[config.mk]
export PLATFORM = asap7
export DESIGN_NAME = aes_stream_sched
export DESIGN_NICKNAME = d
export VERILOG_FILES = /design/src/rtl/aes_sched_pkg.sv /design/src/rtl/aes_sched_rr_arb.sv /design/src/rtl/aes_stream_sched.sv
export SDC_FILE = /design/constraint.sdc
export NUM_CORES = 1
export LEC_CHECK = 0
export ABC_AREA = 1
export CAP_MARGIN = 20
export CORE_MARGIN = 1.5
export CORE_UTILIZATION = 50
export CORNER = TC
export DETAILED_ROUTE_END_ITERATION = 12
export DONT_BUFFER_PORTS = 1
export MAX_ROUTING_LAYER = M5
export PLACE_DENSITY_LB_ADDON = 0.1
export SLEW_MARGIN = 20
export SYNTH_ARGS = -nofsm -noshare
export SYNTH_HDL_FRONTEND = slang
export SYNTH_SLANG_ARGS = --single-unit
[constraint.sdc]
# times in ps, capacitances in fF
create_clock -name clock -period 280 [get_ports clock]
set_input_delay 56 -clock clock [delete_from_list [all_inputs] [get_ports clock]]
set_output_delay 56 -clock clock [all_outputs]
set_load 3 [all_outputs]
[src/rtl/aes_sched_pkg.sv]
// Shared types, sizes and the byte-swap helper for the AES stream scheduler.
package aes_sched_pkg;

  localparam int BLK_S  = 128;
  localparam int WORD_S = 32;
  localparam int BYTE_S = 8;

  // Scheduler FSM states.
  typedef enum logic [1:0] {
    IDLE  = 2'd0,
    LOAD  = 2'd1,
    RUN   = 2'd2,
    DRAIN = 2'd3
  } state_t;

  // Reverse byte order of a word: byte 0 (bits [7:0]) becomes the MSB byte.
  function automatic logic [WORD_S-1:0] swap_bytes32(input logic [WORD_S-1:0] w);
    return {w[BYTE_S-1:0], w[2*BYTE_S-1:BYTE_S], w[3*BYTE_S-1:2*BYTE_S], w[4*BYTE_S-1:3*BYTE_S]};
  endfunction

endpackage

[src/rtl/aes_sched_rr_arb.sv]
// Two-way packet round-robin arbiter. The grant is a pure function of the
// requests and the last granted requester; last_grant only moves when a
// whole packet has been drained, so a grant is never rotated mid-packet.
module aes_sched_rr_arb
  import aes_sched_pkg::*;
(
  input  logic       clk_i,
  input  logic       rst_i,
  input  logic [1:0] req_i,
  input  logic       pkt_done_i,
  input  logic       done_id_i,
  output logic       gnt_o,
  output logic       gnt_valid_o
);

  logic last_grant_q, last_grant_d;

  // Remember which requester finished the most recent packet.
  always_comb begin
    last_grant_d = last_grant_q;
    if (pkt_done_i) last_grant_d = done_id_i;
  end

  // last_grant resets to 1 so requester 0 wins the first contested round.
  always_ff @(posedge clk_i) begin
    if (rst_i) last_grant_q <= 1'b1;
    else       last_grant_q <= last_grant_d;
  end

  // Single requester wins outright; a tie goes to the one not granted last.
  always_comb begin
    gnt_valid_o = |req_i;
    case (req_i)
      2'b01:   gnt_o = 1'b0;
      2'b10:   gnt_o = 1'b1;
      default: gnt_o = ~last_grant_q;
    endcase
  end

endmodule

[src/rtl/aes_stream_sched.sv]
// Shares one AES block core between two 32-bit stream requesters: grants a
// requester per packet, packs four words into a 128-bit block, runs the core
// through a start/done handshake and unpacks the result onto one tagged
// 32-bit output stream.
//
// Stream handshake: a word moves on a rising edge where valid and ready are
// both high. Sources hold valid and data until accepted; ready here is a
// function of the FSM state only, never of the incoming valid.
module aes_stream_sched
  import aes_sched_pkg::*;
#(
  parameter int CNT_W = 16
) (
  input  logic              clock,
  input  logic              reset,
  input  logic [WORD_S-1:0] s0_tdata,
  input  logic              s0_tvalid,
  input  logic              s0_tlast,
  output logic              s0_tready,
  input  logic [WORD_S-1:0] s1_tdata,
  input  logic              s1_tvalid,
  input  logic              s1_tlast,
  output logic              s1_tready,
  output logic [WORD_S-1:0] m_tdata,
  output logic              m_tvalid,
  input  logic              m_tready,
  output logic              m_tlast,
  output logic              m_tid,
  output logic              core_start,
  output logic [BLK_S-1:0]  core_blk_in,
  input  logic              core_done,
  input  logic [BLK_S-1:0]  core_blk_out,
  output logic [CNT_W-1:0]  blk_cnt0,
  output logic [CNT_W-1:0]  blk_cnt1,
  output logic              err_misalign,
  output logic [1:0]        dbg_state
);

  state_t            state_q, state_d;
  logic              grant_q, grant_d;
  logic [1:0]        widx_q, widx_d;
  logic [BLK_S-1:0]  blk_q, blk_d;
  logic [BLK_S-1:0]  res_q, res_d;
  logic              pkt_last_q, pkt_last_d;
  logic              start_q, start_d;
  logic              err_q, err_d;
  logic [CNT_W-1:0]  cnt0_q, cnt0_d;
  logic [CNT_W-1:0]  cnt1_q, cnt1_d;

  logic              gnt, gnt_valid, pkt_done;
  logic [WORD_S-1:0] in_data;
  logic              in_valid, in_last, in_hs, out_hs;

  aes_sched_rr_arb u_arb (
    .clk_i       (clock),
    .rst_i       (reset),
    .req_i       ({s1_tvalid, s0_tvalid}),
    .pkt_done_i  (pkt_done),
    .done_id_i   (grant_q),
    .gnt_o       (gnt),
    .gnt_valid_o (gnt_valid)
  );

  // Route the granted requester onto the load path; only it sees ready.
  always_comb begin
    in_data   = grant_q ? s1_tdata  : s0_tdata;
    in_valid  = grant_q ? s1_tvalid : s0_tvalid;
    in_last   = grant_q ? s1_tlast  : s0_tlast;
    s0_tready = (state_q == LOAD) && !grant_q;
    s1_tready = (state_q == LOAD) &&  grant_q;
    in_hs     = (state_q == LOAD) && in_valid;
  end

  // Output word is taken from the captured result; word 0 sits at [127:96].
  always_comb begin
    m_tvalid = (state_q == DRAIN);
    m_tdata  = m_tvalid ? swap_bytes32(res_q[{~widx_q, 5'd0} +: WORD_S]) : '0;
    m_tlast  = m_tvalid && (widx_q == 2'd3) && pkt_last_q;
    m_tid    = m_tvalid && grant_q;
    out_hs   = m_tvalid && m_tready;
  end

  // Next-state logic: arbitrate, load a block, run the core, drain results.
  always_comb begin
    state_d    = state_q;
    grant_d    = grant_q;
    widx_d     = widx_q;
    blk_d      = blk_q;
    res_d      = res_q;
    pkt_last_d = pkt_last_q;
    start_d    = 1'b0;
    err_d      = err_q;
    cnt0_d     = cnt0_q;
    cnt1_d     = cnt1_q;
    pkt_done   = 1'b0;
    case (state_q)
      IDLE: begin
        if (gnt_valid) begin
          grant_d    = gnt;
          state_d    = LOAD;
          widx_d     = 2'd0;
          blk_d      = '0;
          pkt_last_d = 1'b0;
        end
      end
      LOAD: begin
        if (in_hs) begin
          blk_d[{~widx_q, 5'd0} +: WORD_S] = swap_bytes32(in_data);
          if (widx_q == 2'd3 || in_last) begin
            // Words after an early tlast stay zero from the clear on entry.
            state_d    = RUN;
            start_d    = 1'b1;
            widx_d     = 2'd0;
            pkt_last_d = in_last;
            if (in_last && widx_q != 2'd3) err_d = 1'b1;
          end else begin
            widx_d = widx_q + 2'd1;
          end
        end
      end
      RUN: begin
        if (core_done) begin
          res_d   = core_blk_out;
          state_d = DRAIN;
        end
      end
      DRAIN: begin
        if (out_hs) begin
          if (widx_q == 2'd3) begin
            widx_d = 2'd0;
            if (grant_q) cnt1_d = cnt1_q + 1'b1;
            else         cnt0_d = cnt0_q + 1'b1;
            if (pkt_last_q) begin
              state_d  = IDLE;
              pkt_done = 1'b1;
            end else begin
              state_d = LOAD;
              blk_d   = '0;
            end
          end else begin
            widx_d = widx_q + 2'd1;
          end
        end
      end
      default: state_d = IDLE;
    endcase
  end

  // State and datapath registers with synchronous reset.
  always_ff @(posedge clock) begin
    if (reset) begin
      state_q    <= IDLE;
      grant_q    <= 1'b0;
      widx_q     <= 2'd0;
      blk_q      <= '0;
      res_q      <= '0;
      pkt_last_q <= 1'b0;
      start_q    <= 1'b0;
      err_q      <= 1'b0;
      cnt0_q     <= '0;
      cnt1_q     <= '0;
    end else begin
      state_q    <= state_d;
      grant_q    <= grant_d;
      widx_q     <= widx_d;
      blk_q      <= blk_d;
      res_q      <= res_d;
      pkt_last_q <= pkt_last_d;
      start_q    <= start_d;
      err_q      <= err_d;
      cnt0_q     <= cnt0_d;
      cnt1_q     <= cnt1_d;
    end
  end

  assign core_start   = start_q;
  assign core_blk_in  = blk_q;
  assign err_misalign = err_q;
  assign blk_cnt0     = cnt0_q;
  assign blk_cnt1     = cnt1_q;
  assign dbg_state    = state_q;

endmodule

==> metrics.md, run 1 <==
| Metric | Value |
|---|---|
| Status | `finished, violations left` |
| Failing checks | `setup timing` |
| Slowest CP cell | `DFFHQNx1` |
| Final Cycle Share | `126%` |
| CP Data Arrival Time | `298 ps` |
| CP Class | `reg2out` |
| Iteration-0 DRC Markers | `453` |
| Root buf cell | `BUFx8` |
| Ys Warns | `1` |
| CP Capture Type | `output port` |
| DIE WIDTH | `24.6 um` |
| Clk buf depth | `3` |
| Worst hold path class | `in2reg` |
| Ranking of synthesized cells by area | `DFFHQNx1 37%, NAND3x1 9.3%, AOI21x1 7.3%, OAI21x1 7.2%, OA211x2 6.5%` |
| ANT cells | `0` |
| GR Overflow Total | `0` |
| H-tree depth | `1` |
| Clk sinks | `297` |
| # placed instances | `1902` |
| Synthesized net count | `2011` |
| Max-Cap Viols | `0` |
| Footprint of the multi-input gates | `128 um^2` |
| Initial DRT Pass Iterations | `4` |
| DP Area | `235 um^2` |
| Power density over cell area | `19600 nW/um^2` |
| Most Frequent Cell on Critical Path | `BUFx6f` |
| Vias post-DR | `17100` |
| Final setup viols | `181` |
| Wire length on M2 | `2310 um` |
| Max frequency | `2830 MHz` |
| PortBufs | `0` |
| Worst path cell trace | `BUFx3, BUFx6f, NOR2x2, BUFx6f, AO22x1, OA21x2` |
| Setup TNS | `-6905 ps` |
| Worst-path maximum fanout | `7` |
| Row count | `79` |
| Final Hold Vio Count | `0` |
| Synthesized instance count | `1811` |
| Share of the synthesized area in the top cell type | `37.1%` |
| Worst Path Required | `224 ps` |
| M4 wire length | `777 um` |
| Crit path largest cell delay | `55 ps` |
| Slew Limit Fails | `0` |
| Routed Antenna Nets | `0` |
| Die Y-Extent | `24.6 um` |
| Count of cell types in the netlist | `29` |
| Largest net degree at the start of global routing | `100` |
| Post-synthesis register bit count | `297` |
| Final instance area | `281 um^2` |
| Final non-filler cell total | `2142` |
| Die area | `606 um^2` |
| CP Launch Type | `register` |
| CTS tree | `built` |
| Peak VDD IR | `14.6 mV` |
| Initial core utilization | `50.8%` |
| Vias in the first global route | `15100` |
| Nets | `2174` |
| P_leak | `0.273 uW` |
| Area Growth Syn to Fin | `20.6%` |
| M3 WL | `2980 um` |
| Worst rel slew slack | `32.0%` |
| Slew @ Worst Pin | `217 ps` |
| DR WL/cell | `2.97 um` |
| Post-synthesis sequential area ratio | `37.1%` |
| Routed WL | `6360 um` |
| Area occupied by registers | `86.6 um^2` |
| Dominant cell type by area after synthesis | `DFFHQNx1` |
| Drc violations | `0` |
| Vias per cell | `7.98` |
| Post-Route Skew | `10.3 ps` |
| Share of cells above drive strength 1 | `34.3%` |
| DP HPWL | `4250 um` |
| Area of the core | `460 um^2` |
| Mapped Avg Cell Area | `0.129 um^2` |
| Fillers | `2322` |
| Total GRT Usage | `15.4%` |
| Total CTS buffers | `18` |
| Setup ws final | `-74.0 ps` |
| Global-route wire length before repair | `9140 um` |
| Clk Latency, worst-skew pair | `91 ps` |
| Reg clk slew, reported paths | `17 ps` |
| Tmin final | `354 ps` |
| GP Congestion | `0.612` |
| Final core area utilization | `61.2%` |
| Ports | `401` |
| Mapped cell area | `233 um^2` |
| RSZ-0062 raised after global routing | `yes` |
| Hold Slack | `3.37 ps` |
metal layers:
| layer | global-route usage (%) | part of all wire [%] | up-vias |
|---|---|---|---|
| M1 | - | - | 6311 |
| M2 | 26.1 | 36 | 9426 |
| M3 | 23.0 | 47 | 1112 |
| M4 | 5.42 | 12 | 246 |
| M5 | 3.23 | 4.6 | 0 |
| M6 | - | 0 | 0 |
| M7 | - | 0 | - |
critical path: cells and delay by family (launching register included):
kind | cells | cell delay (ps)
AO/OA/AOI/OAI | 2 | 58
buffers and inverters | 3 | 73
flip-flops | 1 | 55
AND/OR/NAND/NOR | 1 | 20
path summary, 6_finish.rpt:
check	slack, ps	endpoint	start	cells after the start
worst max-delay path	-74	m_tdata[2]	widx_q[1]	6
worst min-delay path	3	res_q[127]	core_blk_out[127]	2
worst max register to register	-46	core_blk_in[9]	widx_q[0]	13
worst min register to register	64	blk_cnt1[1]	blk_cnt1[1]	1
stage by stage:
step	worst slack (ps)	total power [uW]
2_1_floorplan	8.18	3260
3_3_place_gp	1.19	3420
6_report	-74.0	5520
4_1_cts	-77.0	4950
3_5_place_dp	-0.0906	3420
5_1_grt	-86.0	5660
final cells by class:
cell class,instances,share of cell area (%)
tap,158,1.64
timing repair buffer,301,14.4
clock buffer,29,2.54
clock inverter,1,0.0259
multi-input combinational,1039,45.6
inverter,317,5.10
sequential,297,30.8
synth_stat cells, drive strengths merged:
library cell,number
NAND3,135
AOI211,3
AO21,49
NOR2,71
DFFHQN,297
AOI21,146
AO22,64
BUF,158
OA21,44
OA211,130
AOI221,1
NAND2,48
OR3,132
NOR3,4
AND4,4
AND5,1
AND3,14
INV,317
OAI21,145
AND2,48
where the power goes:
group | switching [uW] | internal [uW] | total [uW]
Sequential | 37.2 | 1510 | 1550
Combinational | 1610 | 1390 | 3000
Clock | 450 | 528 | 978
Total | 2100 | 3430 | 5520
what timing repair did:
action / in CTS / in global routing
hold buffers: 89 / 24
endpoints found under the hold margin: 183 / 24
gates cloned: 24 / 14
pin swaps: 24 / 107
setup buffers: 34 / 31
setup endpoints to repair: 111 / 207
placed cells by master, fill, tap and decap left out, types with 6 or more instances in the layout:
cell type,Yosys,routed
BUFx6f,6,47
NOR2x1,64,54
AO22x1,64,49
AO22x2,0,15
AO21x1,49,49
OAI21x1,145,145
BUFx12f,13,55
DFFHQNx1,297,297
NAND3x1,135,70
OA211x2,130,130
BUFx2,125,115
INVx1,312,303
BUFx16f,0,20
NAND2x1,43,34
OA21x2,44,44
BUFx8,0,6
NAND3x2,0,65
AND2x2,48,46
NAND2x2,5,14
OR3x1,132,132
BUFx4f,11,11
AND3x1,14,11
BUFx3,2,62
AOI21x1,146,146
NOR2x2,7,17
kinds of logic after synthesis:
kind of cell / synth area share (%)
DFF: 37.1
and+or+nand+nor: 21.8
buffers and inverters: 12.4
AOI/OAI and AO/OA: 28.7
state kept, by name, indices dropped and copies added (netlist names):
signal and flops:
dbg_state 2, res_q 128, err_misalign 1, blk_cnt0 16, widx_q 2, core_start 1
u_arb.last_grant_q 1, blk_cnt1 16, core_blk_in 128, grant_q 1, pkt_last_q 1
Power figures use the tool's default switching activity.
==> run 2: changes to the inputs <==
Settings changed: CORE_MARGIN 1.5 to default, CORE_UTILIZATION 50 to 45.
==> run 2 against run 1 <==
  * The run still ends with setup timing unresolved
  * Sequential cell count unchanged
  * Core utilization down 5.2 points
  * Clock-buffer cell count up 1
  * Combinational power up 1%
  * Clock power up 1%
  * Maximum frequency down 0.78%
  * Cell count up 1.3%
  * Global-route usage up 0.63 points
  * Sequential share of layout area down 0.78 points
  * Hold slack better by 0.11 ps
  * Critical path type unchanged
  * Critical endpoint is now m_tdata[28]
  * Largest cell class unchanged
  * Largest power group unchanged
  * Highest routed layer unchanged
==> metrics.md, run 2 (synthesis gave the netlist of run 1 again) <==
| Metric | Value |
|---|---|
| Fillers | `2514 (was 2322)` |
| Worst hold path class | `in2reg (unchanged)` |
| Post-Route Skew | `8.15 ps (was 10.3 ps)` |
| Routed Antenna Nets | `0 (unchanged)` |
| RSZ-0062 raised after global routing | `yes (unchanged)` |
| CP Launch Type | `register (unchanged)` |
| Vias in the first global route | `15300 (was 15100)` |
| P_leak | `0.282 uW (was 0.273 uW)` |
| M4 Track Usage GR | `4.63% (was 5.42%)` |
| Peak VDD IR | `7.89 mV (was 14.6 mV)` |
| Nets | `2191 (was 2174)` |
| DP HPWL | `4300 um (was 4250 um)` |
| Max frequency | `2800 MHz (was 2830 MHz)` |
| M2 Track Usage GR | `27.7% (was 26.1%)` |
| Vias per cell | `7.94 (was 7.98)` |
| Setup ws final | `-76.7 ps (was -74.0 ps)` |
| Iteration-0 DRC Markers | `383 (was 453)` |
| CP Data Arrival Time | `301 ps (was 298 ps)` |
| CP Class | `reg2out (unchanged)` |
| Worst Path Required | `224 ps (about the same)` |
| PortBufs | `0 (unchanged)` |
| Tmin final | `357 ps (was 354 ps)` |
| Busiest grt layer | `M2 (unchanged)` |
| Vias post-DR | `17200 (was 17100)` |
| Final Hold Vio Count | `0 (unchanged)` |
| Slew @ Worst Pin | `201 ps (was 217 ps)` |
| Power density over cell area | `19300 nW/um^2 (was 19600 nW/um^2)` |
| Final instance area | `289 um^2 (was 281 um^2)` |
| Row count | `84 (was 79)` |
| Die Y-Extent | `24.8 um (was 24.6 um)` |
| Largest net degree at the start of global routing | `74 (was 100)` |
| Global-route wire length before repair | `9450 um (was 9140 um)` |
| H-tree depth | `1 (unchanged)` |
| Clk buf depth | `3 (unchanged)` |
| Initial DRT Pass Iterations | `4 (unchanged)` |
| Commonest non-fill, non-tap cell in the layout | `INVx1 (unchanged)` |
| Slew Limit Fails | `0 (unchanged)` |
| Routed WL | `6530 um (was 6360 um)` |
| Total GRT Usage | `16.0% (was 15.4%)` |
| Reg clk slew, reported paths | `17 ps (about the same)` |
| Status | `finished, violations left (unchanged)` |
| Final Power | `5580 uW (was 5520 uW)` |
| GR Layer Usage M3 | `23.9% (was 23.0%)` |
| CP Capture Type | `output port (unchanged)` |
| DIE WIDTH | `24.8 um (was 24.6 um)` |
| Initial core utilization | `45.3% (was 50.8%)` |
| Area Growth Syn to Fin | `23.7% (was 20.6%)` |
| Failing checks | `setup timing (unchanged)` |
| Worst rel slew slack | `37.3% (was 32.0%)` |
| Final setup viols | `235 (was 181)` |
| Most frequent cells in the layout | `305 x INVx1, 296 x DFFHQNx1, 146 x AOI21x1, 145 x OAI21x1, 132 x OR3x1 (was 303 x INVx1, 297 x DFFHQNx1, 146 x AOI21x1, 145 x OAI21x1, 132 x OR3x1)` |
| DR WL/cell | `3.01 um (was 2.97 um)` |
| CTS tree | `built (unchanged)` |
| Clk Latency, worst-skew pair | `89 ps (was 91 ps)` |
| Drc violations | `0 (unchanged)` |
| Max-Cap Viols | `0 (unchanged)` |
| GR Overflow Total | `0 (unchanged)` |
| DP Area | `235 um^2 (about the same)` |
| Share of cells above drive strength 1 | `37.4% (was 34.3%)` |
| ANT cells | `0 (unchanged)` |
| Root buf cell | `BUFx8 (unchanged)` |
| Area of the core | `516 um^2 (was 460 um^2)` |
| Worst-path maximum fanout | `7 (unchanged)` |
| Clk sinks | `297 (unchanged)` |
| Total CTS buffers | `18 (unchanged)` |
| Ports | `401 (unchanged)` |
| GP Congestion | `0.645 (was 0.612)` |
| Final Cycle Share | `127% (was 126%)` |
| Die area | `614 um^2 (was 606 um^2)` |
run 2: critical path, cell delays in order, from the launching register on:
cell	delay, ps
DFFHQNx1	55
BUFx3	29
INVx3	11
NOR2x2	23
BUFx3	33
AO22x1	28
OA21x2	30
run 2: worst paths after layout:
check / start / endpoint / slack [ps] / depth (start not counted)
max: widx_q[0] / m_tdata[28] / -77 / 6
min: core_blk_out[3] / res_q[3] / 3 / 2
max reg2reg: dbg_state[0] / core_blk_in[103] / -41 / 10
min reg2reg: blk_cnt1[1] / blk_cnt1[1] / 62 / 1
run 2: through the flow:
stage	worst slack, ps	setup TNS (ps)	utilization [%]	hold WS, ps	cells
2_1_floorplan	8.18	0	-	58.0	1811
3_3_place_gp	-6.20	-352	45.6	60.8	1917
3_5_place_dp	-9.03	-644	45.6	61.3	1917
4_1_cts	-79.8	-6844	53.4	0.00359	2135
5_1_grt	-88.7	-9110	56.0	0.0920	2170
6_report	-76.7	-7557	56.0	3.48	2170
run 2: area by class of cell:
type | instances | area [um^2] | share of cell area [%]
Inverter | 317 | 14.3 | 4.95
Multi-Input combinational cell | 1039 | 133 | 46.2
Clock inverter | 1 | 0.0729 | 0.0252
Tap cell | 168 | 4.90 | 1.70
Clock buffer | 30 | 7.26 | 2.51
Sequential cell | 297 | 86.6 | 30.0
Timing Repair Buffer | 318 | 42.2 | 14.6
run 2: power by group:
group,total [uW],internal (uW),leakage [uW],switching [uW]
Sequential,1550,1510,0.0654,39.2
Clock,992,537,0.0112,455
Combinational,3040,1340,0.206,1700
Total,5580,3390,0.282,2190
run 2: per-layer routing:
layer / share of wire, % / wire length (um)
M4: 11 / 712
M5: 5.7 / 369
M3: 46 / 3020
M6: 0 / 0
M2: 37 / 2430
M7: 0 / 0
run 2: repair_timing:
action,CTS,global route
hold buffers,112,10
setup endpoints to repair,170,314
endpoints found under the hold margin,169,10
gates cloned,32,4
setup buffers,44,27
pin swaps,84,105
==> run 3: changes to the inputs <==
==> constraint.sdc (replaced) <==
# times in ps, capacitances in fF
create_clock -name clock -period 280 [get_ports clock]
set_input_delay 42 -clock clock [delete_from_list [all_inputs] [get_ports clock]]
set_output_delay 42 -clock clock [all_outputs]
set_load 3 [all_outputs]
==> run 3 against run 2 <==
  * The run still ends with setup timing unresolved
  * Cell count increased by 3.2%
  * Final area increased by 0.33%
  * Sequential share of layout area decreased by 0.093 points
  * Highest routed layer unchanged
  * Non-clock buffer count increased by 69
  * Combinational power decreased by 4%
  * Core utilization increased by 0.18 points
  * Sequential cell count unchanged
  * Die area unchanged
  * Register-to-register slack got worse by 11 ps
  * Setup slack improved by 16 ps
  * Global-route usage decreased by 0.087 points
  * Maximum frequency increased by 4.6%
==> metrics.md, run 3 (synthesis gave the netlist of run 1 again) <==
| Metric | Value |
|---|---|
| ANT cells | `0 (unchanged)` |
| Clk buf depth | `3 (unchanged)` |
| Nets | `2260 (was 2191)` |
| DP HPWL | `4340 um (was 4300 um)` |
| Clk sinks | `297 (unchanged)` |
| Hold_sp | `core_blk_out[57] (was core_blk_out[3])` |
| Vias in the first global route | `15900 (was 15300)` |
| Final Cycle Share | `122% (was 127%)` |
| Reg power frac | `28.5% (was 27.8%)` |
| Max frequency | `2930 MHz (was 2800 MHz)` |
| Area of the core | `516 um^2 (unchanged)` |
| Worst Path Required | `238 ps (was 224 ps)` |
| Worst-path maximum fanout | `13 (was 7)` |
| Int Pwr | `3270 uW (was 3390 uW)` |
| Most frequent cells in the layout | `305 x INVx1, 295 x DFFHQNx1, 230 x BUFx2, 146 x AOI21x1, 145 x OAI21x1 (was 305 x INVx1, 296 x DFFHQNx1, 146 x AOI21x1, 145 x OAI21x1, 132 x OR3x1)` |
| Slew @ Worst Pin | `237 ps (was 201 ps)` |
| Global-route wire length before repair | `9470 um (was 9450 um)` |
| Total GRT Usage | `15.9% (was 16.0%)` |
| Area Growth Syn to Fin | `24.1% (was 23.7%)` |
| WHS Endpoint | `res_q[57] (was res_q[3])` |
| Worst r2r src | `widx_q[0] (was dbg_state[0])` |
| Die Y-Extent | `24.8 um (unchanged)` |
| P_leak | `0.272 uW (was 0.282 uW)` |
| GP Congestion | `0.618 (was 0.645)` |
| Power density over cell area | `18800 nW/um^2 (was 19300 nW/um^2)` |
| Vias per cell | `7.78 (was 7.94)` |
| Root buf cell | `BUFx8 (unchanged)` |
| Switching share of total power | `40.0% (was 39.3%)` |
| Max-Cap Viols | `0 (unchanged)` |
| RSZ-0062 raised after global routing | `yes (unchanged)` |
| Register-to-register setup slack | `-52 ps (was -41 ps)` |
| Post-Route Skew | `9.34 ps (was 8.15 ps)` |
| Setup ws final | `-61.0 ps (was -76.7 ps)` |
| Logic gate share of total power | `53.7% (was 54.5%)` |
| Ports | `401 (unchanged)` |
| Slew Limit Fails | `0 (unchanged)` |
| Hold Crit Depth | `3 (was 2)` |
| Initial DRT Pass Iterations | `4 (unchanged)` |
| Worst hold path class | `in2reg (unchanged)` |
| Reg-to-Reg End | `core_blk_in[79] (was core_blk_in[103])` |
| Share of cells above drive strength 1 | `39.4% (was 37.4%)` |
| R2R cell count | `13 (was 10)` |
| PortBufs | `0 (unchanged)` |
| Peak VDD IR | `6.94 mV (was 7.89 mV)` |
| Status | `finished, violations left (unchanged)` |
| Crit path largest cell delay | `55 ps (about the same)` |
| DR WL/cell | `2.86 um (was 3.01 um)` |
| CTS tree | `built (unchanged)` |
| Row count | `84 (unchanged)` |
| Total CTS buffers | `18 (unchanged)` |
| Final setup viols | `203 (was 235)` |
| P_sw | `2180 uW (was 2190 uW)` |
| CP Launch Type | `register (unchanged)` |
| Largest net degree at the start of global routing | `93 (was 74)` |
| Clk Latency, worst-skew pair | `90 ps (was 89 ps)` |
| Clock power share | `17.8% (about the same)` |
| Slowest CP cell | `DFFHQNx1 (unchanged)` |
| Worst path cell trace | `BUFx3, INVx3, NOR2x2, BUFx6f, AO22x1, OA21x2 (was BUFx3, INVx3, NOR2x2, BUFx3, AO22x1, OA21x2)` |
| H-tree depth | `1 (unchanged)` |
| DIE WIDTH | `24.8 um (unchanged)` |
| CP Data Arrival Time | `299 ps (was 301 ps)` |
| Routed WL | `6400 um (was 6530 um)` |
| Failing checks | `setup timing (unchanged)` |
| Vias post-DR | `17400 (was 17200)` |
| Commonest non-fill, non-tap cell in the layout | `INVx1 (unchanged)` |
| Worst rel slew slack | `25.8% (was 37.3%)` |
| Reg clk slew, reported paths | `18 ps (was 17 ps)` |
| GR Overflow Total | `0 (unchanged)` |
| Final Hold Vio Count | `0 (unchanged)` |
| CP Capture Type | `output port (unchanged)` |
| Final Power | `5450 uW (was 5580 uW)` |
| CP Class | `reg2out (unchanged)` |
| Initial core utilization | `45.3% (unchanged)` |
| Iteration-0 DRC Markers | `294 (was 383)` |
| Routed Antenna Nets | `0 (unchanged)` |
| Tmin final | `341 ps (was 357 ps)` |
| Die area | `614 um^2 (unchanged)` |
| Drc violations | `0 (unchanged)` |
| Final core area utilization | `56.2% (was 56.0%)` |
| Fillers | `2522 (was 2514)` |
run 3: metal layers:
metal	up-vias	global-route usage, %	wire length [um]
M1	6437	-	-
M2	9600	27.7	2420
M3	1135	24.4	2990
M4	247	4.35	693
M5	0	3.13	292
M6	0	-	0
M7	-	-	0
run 3: metrics by stage:
step                cell area [um^2]  setup slack [ps]  setup TNS (ps)  hold WS [ps]  std cells
floorplan                        233              8.18               0          58.0       1811
global placement                 235             -14.6            -894          52.8       1921
detailed placement               235             -19.5           -1198          53.8       1921
CTS                              285             -64.0           -6028        0.0435       2231
global route                     290             -72.6          -10240        0.0792       2239
finish                           290             -61.0           -7907          2.96       2239
run 3: area by class of cell:
cell class,count,area [um^2],area share (%)
Clock buffer,30,7.03,2.43
Clock inverter,1,0.0729,0.0252
Inverter,317,14.2,4.90
Multi-Input combinational cell,1039,134,46.3
Sequential cell,297,86.6,29.9
Tap cell,168,4.90,1.69
Timing Repair Buffer,387,42.9,14.8
run 3: what timing repair did:
| action | CTS | global route |
|---|---|---|
| pin swaps | 104 | 59 |
| endpoints found under the hold margin | 222 | 23 |
| hold buffers | 224 | 4 |
| setup buffers | 33 | 13 |
| endpoints found under the setup margin | 174 | 280 |
| cloned | 23 | 1 |
run 3: worst max-delay path by stage:
stage,start,end,slack (ps),cells after the start
2_1_floorplan,widx_q[1],core_blk_in[102],8,8
3_3_place_gp,widx_q[0],core_blk_in[28],-15,6
3_5_place_dp,widx_q[0],core_blk_in[30],-20,6
4_1_cts,widx_q[1],m_tdata[18],-64,6
5_1_grt,widx_q[1],m_tdata[16],-73,6
6_report,widx_q[1],m_tdata[18],-61,6
run 3: worst max-delay path: cells and delay by family (launching register included):
| kind | cells | cell delay (ps) |
|---|---|---|
| simple gates | 1 | 18 |
| buf+inv | 3 | 69 |
| compound gates | 2 | 61 |
| flops | 1 | 55 |
run 3: power by group through the flow:
stage                     Combinational [uW]  Sequential, uW  Clock, uW
final                                   2930            1550        969
after global routing                    3030            1550       1010
after CTS                               2910            1550        976
after detailed placement                1810            1600          0
after global placement                  1800            1600          0
after floorplan                         1670            1590          0
